--- src/rtl/duty_slew_limiter.sv ---
// -----------------------------------------------------------------------------
// duty_slew_limiter
//
// Slew-rate limiter between the colour generator and the PWM generator.
// Four duty channels (red, green, blue, white) each hold a target and a
// registered output. With ramp_en=1, a new target set is approached in steps
// of at most STEP, one step every PRESC tick pulses. With ramp_en=0, the
// targets are applied to the outputs immediately (one-cycle bypass).
//
// Ports
//   clk          system clock, rising-edge active
//   reset        asynchronous, active-high reset
//   tick         one-clk-wide rate enable from the shared prescaler
//   ramp_en      1 = slew-limited transition, 0 = bypass (sampled with tgt_valid)
//   tgt_valid    one-cycle strobe: capture duty0..duty3 as new targets
//   duty0..3     target duties (WIDTH bits each)
//   out0..3      registered slewed duties (WIDTH bits each)
//   settled      high while no ramp is in progress
// -----------------------------------------------------------------------------
module duty_slew_limiter #(
    parameter int WIDTH = 8,
    parameter int PRESC = 4,
    parameter int STEP  = 1
) (
    input  logic             clk,
    input  logic             reset,
    input  logic             tick,
    input  logic             ramp_en,
    input  logic             tgt_valid,
    input  logic [WIDTH-1:0] duty0,
    input  logic [WIDTH-1:0] duty1,
    input  logic [WIDTH-1:0] duty2,
    input  logic [WIDTH-1:0] duty3,
    output logic [WIDTH-1:0] out0,
    output logic [WIDTH-1:0] out1,
    output logic [WIDTH-1:0] out2,
    output logic [WIDTH-1:0] out3,
    output logic             settled
);

    // Prescaler counter is at least one bit wide so PRESC=1 still elaborates.
    localparam int                PW        = (PRESC > 1) ? $clog2(PRESC) : 1;
    localparam logic [PW-1:0]     PCNT_LAST = PW'(PRESC - 1);
    localparam logic [WIDTH:0]    STEP_X    = (WIDTH + 1)'(STEP);

    typedef enum logic {
        IDLE = 1'b0,
        RAMP = 1'b1
    } state_t;

    state_t            state_q, state_d;
    logic [PW-1:0]     pcnt_q, pcnt_d;
    logic [WIDTH-1:0]  tgt_q [4];
    logic [WIDTH-1:0]  tgt_d [4];
    logic [WIDTH-1:0]  out_q [4];
    logic [WIDTH-1:0]  out_d [4];
    logic [WIDTH-1:0]  duty_in [4];
    logic              step_en;
    logic              all_eq;

    assign duty_in[0] = duty0;
    assign duty_in[1] = duty1;
    assign duty_in[2] = duty2;
    assign duty_in[3] = duty3;

    // One slew step toward tgt. The extra MSB keeps cur+STEP and tgt+STEP
    // from wrapping, so the result clamps at the target instead of
    // overshooting through 0 or the top of the range.
    function automatic logic [WIDTH-1:0] slew(input logic [WIDTH-1:0] cur,
                                              input logic [WIDTH-1:0] tgt);
        logic [WIDTH:0] cur_x;
        logic [WIDTH:0] tgt_x;
        logic [WIDTH:0] res_x;
        cur_x = {1'b0, cur};
        tgt_x = {1'b0, tgt};
        res_x = cur_x;
        if (cur_x < tgt_x) begin
            res_x = cur_x + STEP_X;
            if (res_x > tgt_x) begin
                res_x = tgt_x;
            end
        end else if (cur_x > tgt_x) begin
            if (cur_x < tgt_x + STEP_X) begin
                res_x = tgt_x;
            end else begin
                res_x = cur_x - STEP_X;
            end
        end
        return res_x[WIDTH-1:0];
    endfunction

    always_comb begin
        // NOTE: every variable gets a default before any branch, so no path
        // leaves one unassigned and no latch is inferred.
        state_d = state_q;
        pcnt_d  = pcnt_q;
        tgt_d   = tgt_q;
        out_d   = out_q;
        all_eq  = 1'b1;
        for (int i = 0; i < 4; i++) begin
            if (out_q[i] != tgt_q[i]) begin
                all_eq = 1'b0;
            end
        end

        step_en = (state_q == RAMP) && tick && (pcnt_q == PCNT_LAST);

        if ((state_q == RAMP) && tick) begin
            pcnt_d = (pcnt_q == PCNT_LAST) ? '0 : pcnt_q + PW'(1);
        end

        // A step always uses the targets held before this edge; a coincident
        // tgt_valid only affects the steps that follow.
        if (step_en) begin
            for (int i = 0; i < 4; i++) begin
                out_d[i] = slew(out_q[i], tgt_q[i]);
            end
        end

        if (tgt_valid) begin
            tgt_d = duty_in;
            if (!ramp_en) begin
                // Bypass overrides any step that would have happened.
                out_d   = duty_in;
                state_d = IDLE;
                pcnt_d  = '0;
            end else if (state_q == IDLE) begin
                state_d = RAMP;
                pcnt_d  = '0;
            end
        end else if ((state_q == RAMP) && all_eq) begin
            state_d = IDLE;
        end
    end

    // NOTE: target/output arrays are individual flops, not a RAM, so
    // clearing them in the async reset branch is legitimate.
    always_ff @(posedge clk or posedge reset) begin
        if (reset) begin
            state_q <= IDLE;
            pcnt_q  <= '0;
            for (int i = 0; i < 4; i++) begin
                tgt_q[i] <= '0;
                out_q[i] <= '0;
            end
        end else begin
            // NOTE: non-blocking assignments so every register samples the
            // pre-edge values regardless of statement order.
            state_q <= state_d;
            pcnt_q  <= pcnt_d;
            tgt_q   <= tgt_d;
            out_q   <= out_d;
        end
    end

    assign out0    = out_q[0];
    assign out1    = out_q[1];
    assign out2    = out_q[2];
    assign out3    = out_q[3];
    assign settled = (state_q == IDLE);

endmodule

--- config.mk ---
export PLATFORM = ihp-sg13g2
export DESIGN_NAME = duty_slew_limiter
export DESIGN_NICKNAME = d
export VERILOG_FILES = /design/src/rtl/duty_slew_limiter.sv
export SDC_FILE = /design/constraint.sdc
export NUM_CORES = 1
export LEC_CHECK = 0
export BUFFER_PORTS_ARGS = -buffer_cell sg13g2_buf_2
export CAP_MARGIN = 20
export CORE_MARGIN = 25
export CORE_UTILIZATION = 35
export CTS_BUF_LIST = sg13g2_buf_4
export CTS_CLUSTER_DIAMETER = 40
export DETAILED_ROUTE_END_ITERATION = 12
export GPL_TIMING_DRIVEN = 0
export PLACE_DENSITY = 0.51
export SYNTH_ARGS = -nofsm -noshare
export SYNTH_HDL_FRONTEND = slang
export SYNTH_SLANG_ARGS = --single-unit
export TNS_END_PERCENT = 1
--- constraint.sdc ---
create_clock -name clk -period 3.2 [get_ports clk]
set_input_delay 0.64 -clock clk [delete_from_list [all_inputs] [get_ports clk]]
set_output_delay 0.64 -clock clk [all_outputs]
set_load 0.1 [all_outputs]
==> results_dict.tcl, run 1 <==
set metrics [dict create \
    min_period_ns 2.44 \
    internal_power_uw 1840 \
    path_max_fanout 8 \
    synth_cell_type_count 39 \
    yosysWarnings 1 \
    multi_input_area_mm2 0.00667 \
    grt_pass1_vias 6736 \
    io_buffers 68 \
    drt_pass1_iterations 5 \
    dieHeight_um 227 \
    initial_core_util_pct 35.8 \
    die-area_mm2 0.0517 \
    detail-route-antenna-nets 0 \
    grt_usage_pct 8.24 \
    placementRows 46 \
    leakagePower_uw 1.18 \
    synthesis.area_mm2 0.0110 \
    cp_common_cell "buf_1" \
    yosys_register_bits 67 \
    wl_per_cell_um 31.6 \
    switchingPower_uw 1060 \
    crit_chain "buf_1, inv_1, nor2_1, buf_1, buf_1, dlygate4sd2_1, buf_1, a22oi_1, nand2b_1" \
    syn_inst 852 \
    hold_viol_final 0 \
    combPwrFrac_pct 40.5 \
    clk_pin_slew_ns 0.05 \
    drt_iter0_markers 451 \
    nWellTaps 0 \
    critPathKind "input port to register" \
    diodes 0 \
    fin_setup_tns_ns 0 \
    syn_to_final_growth_pct 12.2 \
    rsz0062_at_grt "false" \
    nFillCells 2065 \
    fin_nets 1033 \
    synth_nets 889 \
    clock-root-buffer "buf_4" \
    wl_metal2_um 15900 \
    drcViolationCount 0 \
    numCtsBuffers 17 \
    setup_viol 0 \
    fmax_mhz 409 \
    violations "max-fanout violations" \
    peakVddDrop_mv 3.91 \
    ys.flop_type "dfrbpq_1" \
    hold_path_class "register to register" \
    route.metal4.wl_um 988 \
    syn_avg_cell_area_um2 12.9 \
    post-cts-setup-buffer-count 0 \
    worstSkewPairLatency_ns 0.31 \
    gp_congestion 0.491 \
    regArea_mm2 0.00328 \
    overflow 0 \
    core_area_mm2 0.0307 \
    slowest_delay_ns 0.34 \
    ys_seq_area_share_pct 29.8 \
    cts_tree "built" \
    cts-htree-levels 4 \
    drv_fanout 1 \
    cts_sinks 67 \
    grt_max_degree 17 \
    worst_setup_path_start_kind "input port" \
    crit_path_end_kind "register" \
    ios 70 \
    pwr-share-clk_pct 15.6 \
    wl_metal3_um 14900 \
    grt_pass1_wl_um 47700 \
    arrival_ns 2.62 \
    die_w_um 227 \
    grt_antenna_before_repair 0 \
    slew_headroom_pct 82.3 \
    seq_power_share_pct 43.9 \
    dp_hpwl_um 25200 \
    clk_path_buf_depth 2 \
    cts_resized 0 \
    utilization_pct 40.2 \
    worst_slew_pin_slew_ns 0.443 \
    maxSlewViolCount 0 \
    status "complete, but fails checks" \
    routed_wl_um 31800 \
    cap_violations 0 \
    sw_frac_of_total_pct 36.5 \
    cp_top_family "buffers and inverters" \
    hold_buffers 0 \
    via_per_inst 6.57 \
    drive_above_1_share_pct 13.0 \
    vias 6620 \
    cp.required_ns 3.38 \
    slowest_stage "nor2_1" \
    fin_crit_sh_pct 76.4 \
    critPathBufInv 6 \
    pwr_density_cell_mw_per_mm2 234 \
    fin_skew_ns 0.00975 \
]
power by group through the flow:
stage / clock network (uW) / logic [uW] / registers, uW
global placement: 0 / 1140 / 1290
finish: 451 / 1170 / 1270
CTS: 462 / 1170 / 1270
global route: 498 / 1270 / 1280
floorplan: 0 / 670 / 1480
detailed placement: 0 / 1160 / 1290
cells by family after synthesis:
| family | count (synthesis) | share of synthesized area (%) |
|---|---|---|
| muxes | 26 | 4.29 |
| DFF | 67 | 29.8 |
| and+or+nand+nor | 371 | 31.0 |
| buffers and inverters | 131 | 9.59 |
| AOI/OAI and AO/OA | 213 | 19.5 |
| xor gates and xnor gates | 44 | 5.80 |
cell usage after synthesis, drive strengths merged, types with 8 or more instances:
library cell	number	area, um^2
o21ai	99	898
nand2	88	646
buf	84	786
dfrbpq	67	3280
nor2	60	443
a21oi	59	541
inv	46	256
nand3	37	336
xnor2	34	494
nand2b	33	310
nor3	32	312
a221oi	27	392
mux2	26	472
nand4	23	250
nor4	23	283
a22oi	20	217
and2	15	136
nor2b	13	118
or2	13	122
xor2	10	145
a21o	8	102
or3	8	102
layer usage:
metal / share of wire [%] / track usage, %
Metal5: 0.060 / 0
Metal3: 47 / 13.7
Metal2: 50 / 19.8
Metal4: 3.1 / 0
through the flow:
step | cells | instance area [um^2] | setup slack [ns] | hold WS (ns) | power (uW)
finish | 1007 | 12400 | 0.756 | 0.298 | 2900
floorplan | 852 | 11000 | 1.14 | 0.263 | 2150
global route | 1007 | 12400 | 0.612 | 0.318 | 3050
detailed placement | 977 | 12000 | 0.448 | 0.277 | 2450
global placement | 920 | 11600 | 0.454 | 0.274 | 2430
CTS | 1007 | 12400 | 0.771 | 0.294 | 2900
registers in the layout, indices dropped and copies added, names as in the netlist:
| signal | cells |
|---|---|
| state_q | 1 |
| out1 | 8 |
| tgt_q | 32 |
| out2 | 8 |
| pcnt_q | 2 |
| out3 | 8 |
| out0 | 8 |
cells in the final DEF (no fill, tap or decap), types with 5 or more instances in the layout:
| cell type | count |
|---|---|
| buf_1 | 111 |
| o21ai_1 | 99 |
| buf_2 | 88 |
| nand2_1 | 86 |
| dfrbpq_1 | 67 |
| inv_1 | 58 |
| nor2_1 | 58 |
| a21oi_1 | 58 |
| nand3_1 | 37 |
| xnor2_1 | 34 |
| nand2b_1 | 31 |
| nor3_1 | 29 |
| a221oi_1 | 27 |
| mux2_1 | 26 |
| nand4_1 | 23 |
| buf_4 | 22 |
| nor4_1 | 20 |
| a22oi_1 | 20 |
| and2_1 | 15 |
| nor2b_1 | 13 |
| or2_1 | 11 |
| xor2_1 | 10 |
| a21o_1 | 8 |
| or3_1 | 8 |
| and4_1 | 7 |
| and3_1 | 7 |
| nand3b_1 | 7 |
| or4_1 | 5 |
worst reg2reg max path: cells and delay by family (launching register included):
family,cells,stage delay [ns]
buf+inv,2,0.24
compound gates,5,1.00
simple gates,5,0.64
flops,1,0.24
cell type report:
cell class	count	share of cell area, %
multi-input combinational	654	54.0
sequential	67	26.6
timing repair buffer	125	8.34
buffer	85	6.48
inverter	46	2.07
clock buffer	17	2.00
clock inverter	13	0.573
path summary, 6_finish.rpt:
path / to / slack, ns / start / cells after the start
max reg2reg: out2[4] / 0.96 / out2[0] / 12
min reg2reg: pcnt_q[0] / 0.30 / pcnt_q[0] / 2
max: out0[3] / 0.76 / tgt_valid / 9
min: pcnt_q[0] / 0.30 / pcnt_q[0] / 2
max in group asynchronous: tgt_q[19] / 1.78 / reset / 5
min in group asynchronous: tgt_q[30] / 0.79 / reset / 3
Power figures use the tool's default switching activity.
==> run 2: changes to the inputs <==
- PLACE_DENSITY: 0.51 -> 0.53
- clock period: 3.2 -> 1.99 ns (I/O delays scaled with it)
==> run 2 against run 1 <==
  * The run still ends with max-fanout violations unresolved
  * Via count up 2.1%
  * Flip-flop and latch count unchanged
  * Cell count rose by 3.5%
  * Utilization grew 1.7 points
  * Worst setup slack worse by 0.72 ns
  * Clock skew increased by 0.0015 ns
  * Critical endpoint is now out2[0]
==> results_dict.tcl, run 2 (same netlist as run 1, synthesis figures left out) <==
set metrics [dict create \
    clk_pin_slew_ns 0.06 \
    numCtsBuffers 17 \
    syn_to_final_growth_pct 17.1 \
    gp_congestion 0.502 \
    r2r-end "out2[0]" \
    arrival_ns 2.14 \
    grt_usage_pct 8.19 \
    pwr_density_cell_mw_per_mm2 372 \
    r2r_start "out2[2]" \
    min_period_ns 1.96 \
    grt_pass1_vias 6725 \
    worstSkewPairLatency_ns 0.30 \
    fin_crit_sh_pct 98.4 \
    largest_reg_flops 32 \
    min_from "duty3[2]" \
    hold_viol_final 0 \
    clk_path_buf_depth 2 \
    violations "max-fanout violations" \
    drive_above_1_share_pct 18.4 \
    wl_per_cell_um 31.0 \
    top_register "tgt_q" \
    cts_sinks 67 \
    routed_wl_um 32300 \
    die_w_um 227 \
    dieHeight_um 227 \
    nFillCells 2047 \
    drt_iter0_markers 404 \
    cp.required_ns 2.17 \
    grt_antenna_before_repair 0 \
    holdPathStages 3 \
    slew_headroom_pct 84.4 \
    setup_viol 0 \
    critPathKind "register to register" \
    diodes 0 \
    r2r_slack_ns 0.03 \
    reg2reg_depth 14 \
    drt_pass1_iterations 5 \
    fmax_mhz 511 \
    detail-route-antenna-nets 0 \
    final_cell_mix "114 x buf_1, 114 x buf_2, 99 x o21ai_1" \
    worst_setup_path_start_kind "register" \
    maxSlewViolCount 0 \
    path_max_fanout 8 \
    rsz0062_at_grt "true" \
    drv_fanout 1 \
    placementRows 46 \
    nWellTaps 0 \
    vias 6759 \
    dp_hpwl_um 25200 \
    leakagePower_uw 1.15 \
    worstSetupEndpoint "out2[0]" \
    overflow 0 \
    fin_setup_tns_ns 0 \
    placedCellCount 977 \
    crit_path_end_kind "register" \
    fin_skew_ns 0.0112 \
    cap_violations 0 \
    cts_tree "built" \
    io_buffers 68 \
    grt_pass1_wl_um 47600 \
    hold_path_class "input port to register" \
    via_per_inst 6.49 \
    clock-root-buffer "buf_4" \
    drcViolationCount 0 \
    initial_core_util_pct 35.8 \
    fin_nets 1068 \
    timing.hold.ws_ns 0.267 \
    fin_cells 1042 \
    worst_slew_pin_slew_ns 0.391 \
    crit_start "out2[2]" \
    status "complete, but fails checks" \
    cts-htree-levels 4 \
    core_area_mm2 0.0307 \
    grt_max_degree 17 \
    hold_buffers 0 \
    die-area_mm2 0.0517 \
    utilization_pct 42.0 \
    ios 70 \
    peakVddDrop_mv 3.76 \
]
==> run 2: cell count changes in the layout (fill, tap and decap cells not counted), moves of 3 or more <==
cell / change
nor2_1: -5
nor2_2: +5
nor4_2: +8
buf_8: +3
dfrbpq_2: +4
inv_2: +3
buf_2: +26
inv_1: -3
dfrbpq_1: -4
buf_1: +3
buf_4: +3
nor4_1: -8
==> run 2: per-stage QoR <==
| stage | total power [uW] | worst slack [ns] | area [um^2] |
|---|---|---|---|
| 2_1_floorplan | 3470 | -0.0459 | 11000 |
| 3_3_place_gp | 3910 | -0.450 | 11700 |
| 3_5_place_dp | 3950 | -0.497 | 12100 |
| 4_1_cts | 4710 | -0.0233 | 12500 |
| 5_1_grt | 5050 | -0.0766 | 12900 |
| 6_report | 4800 | 0.0317 | 12900 |
==> run 2: repair_timing <==
| action | in CTS | in global routing |
|---|---|---|
| pin swaps | 8 | 24 |
| resized for setup | 12 | 41 |
| setup buffers | 11 | 25 |
| gates cloned | 0 | 0 |
| endpoints found under the setup margin | 25 | 31 |
==> run 2: critical path, stage by stage, from the launching register on <==
cell,delay (ns)
dfrbpq_2,0.22
buf_16,0.08
buf_2,0.11
a221oi_1,0.10
buf_2,0.12
nor4_2,0.18
nor2_1,0.08
o21ai_1,0.09
buf_2,0.12
a221oi_1,0.09
o21ai_1,0.19
buf_2,0.14
nand3_1,0.11
mux2_1,0.15
nand2b_1,0.09
==> run 2: where the power goes <==
part	internal [uW]	switching [uW]
Sequential	1980	73.1
Clock	331	385
Combinational	751	1280
Total	3060	1740
==> run 2: worst min-delay path by stage <==
| stage | slack (ns) | to |
|---|---|---|
| finish | 0.27 | tgt_q[2] |
| global route | 0.23 | out0[6] |
| CTS | 0.24 | tgt_q[2] |
| detailed placement | 0.28 | pcnt_q[0] |
| global placement | 0.27 | pcnt_q[0] |
| floorplan | 0.26 | pcnt_q[0] |
==> run 2: per-layer routing <==
layer,share of wire (%),wire length (um),track usage [%]
Metal2,50,16300,19.4
Metal3,46,14900,13.8
Metal4,3.4,1090,0.127
Metal5,0.037,12,0
==> run 2: layout make-up <==
class | instances | area, um^2 | area share (%)
Inverter | 46 | 261 | 2.03
Sequential cell | 67 | 3290 | 25.5
Buffer | 84 | 831 | 6.45
Multi-Input combinational cell | 654 | 6820 | 52.9
Clock buffer | 17 | 247 | 1.91
Clock inverter | 13 | 70.8 | 0.549
Timing Repair Buffer | 161 | 1370 | 10.6
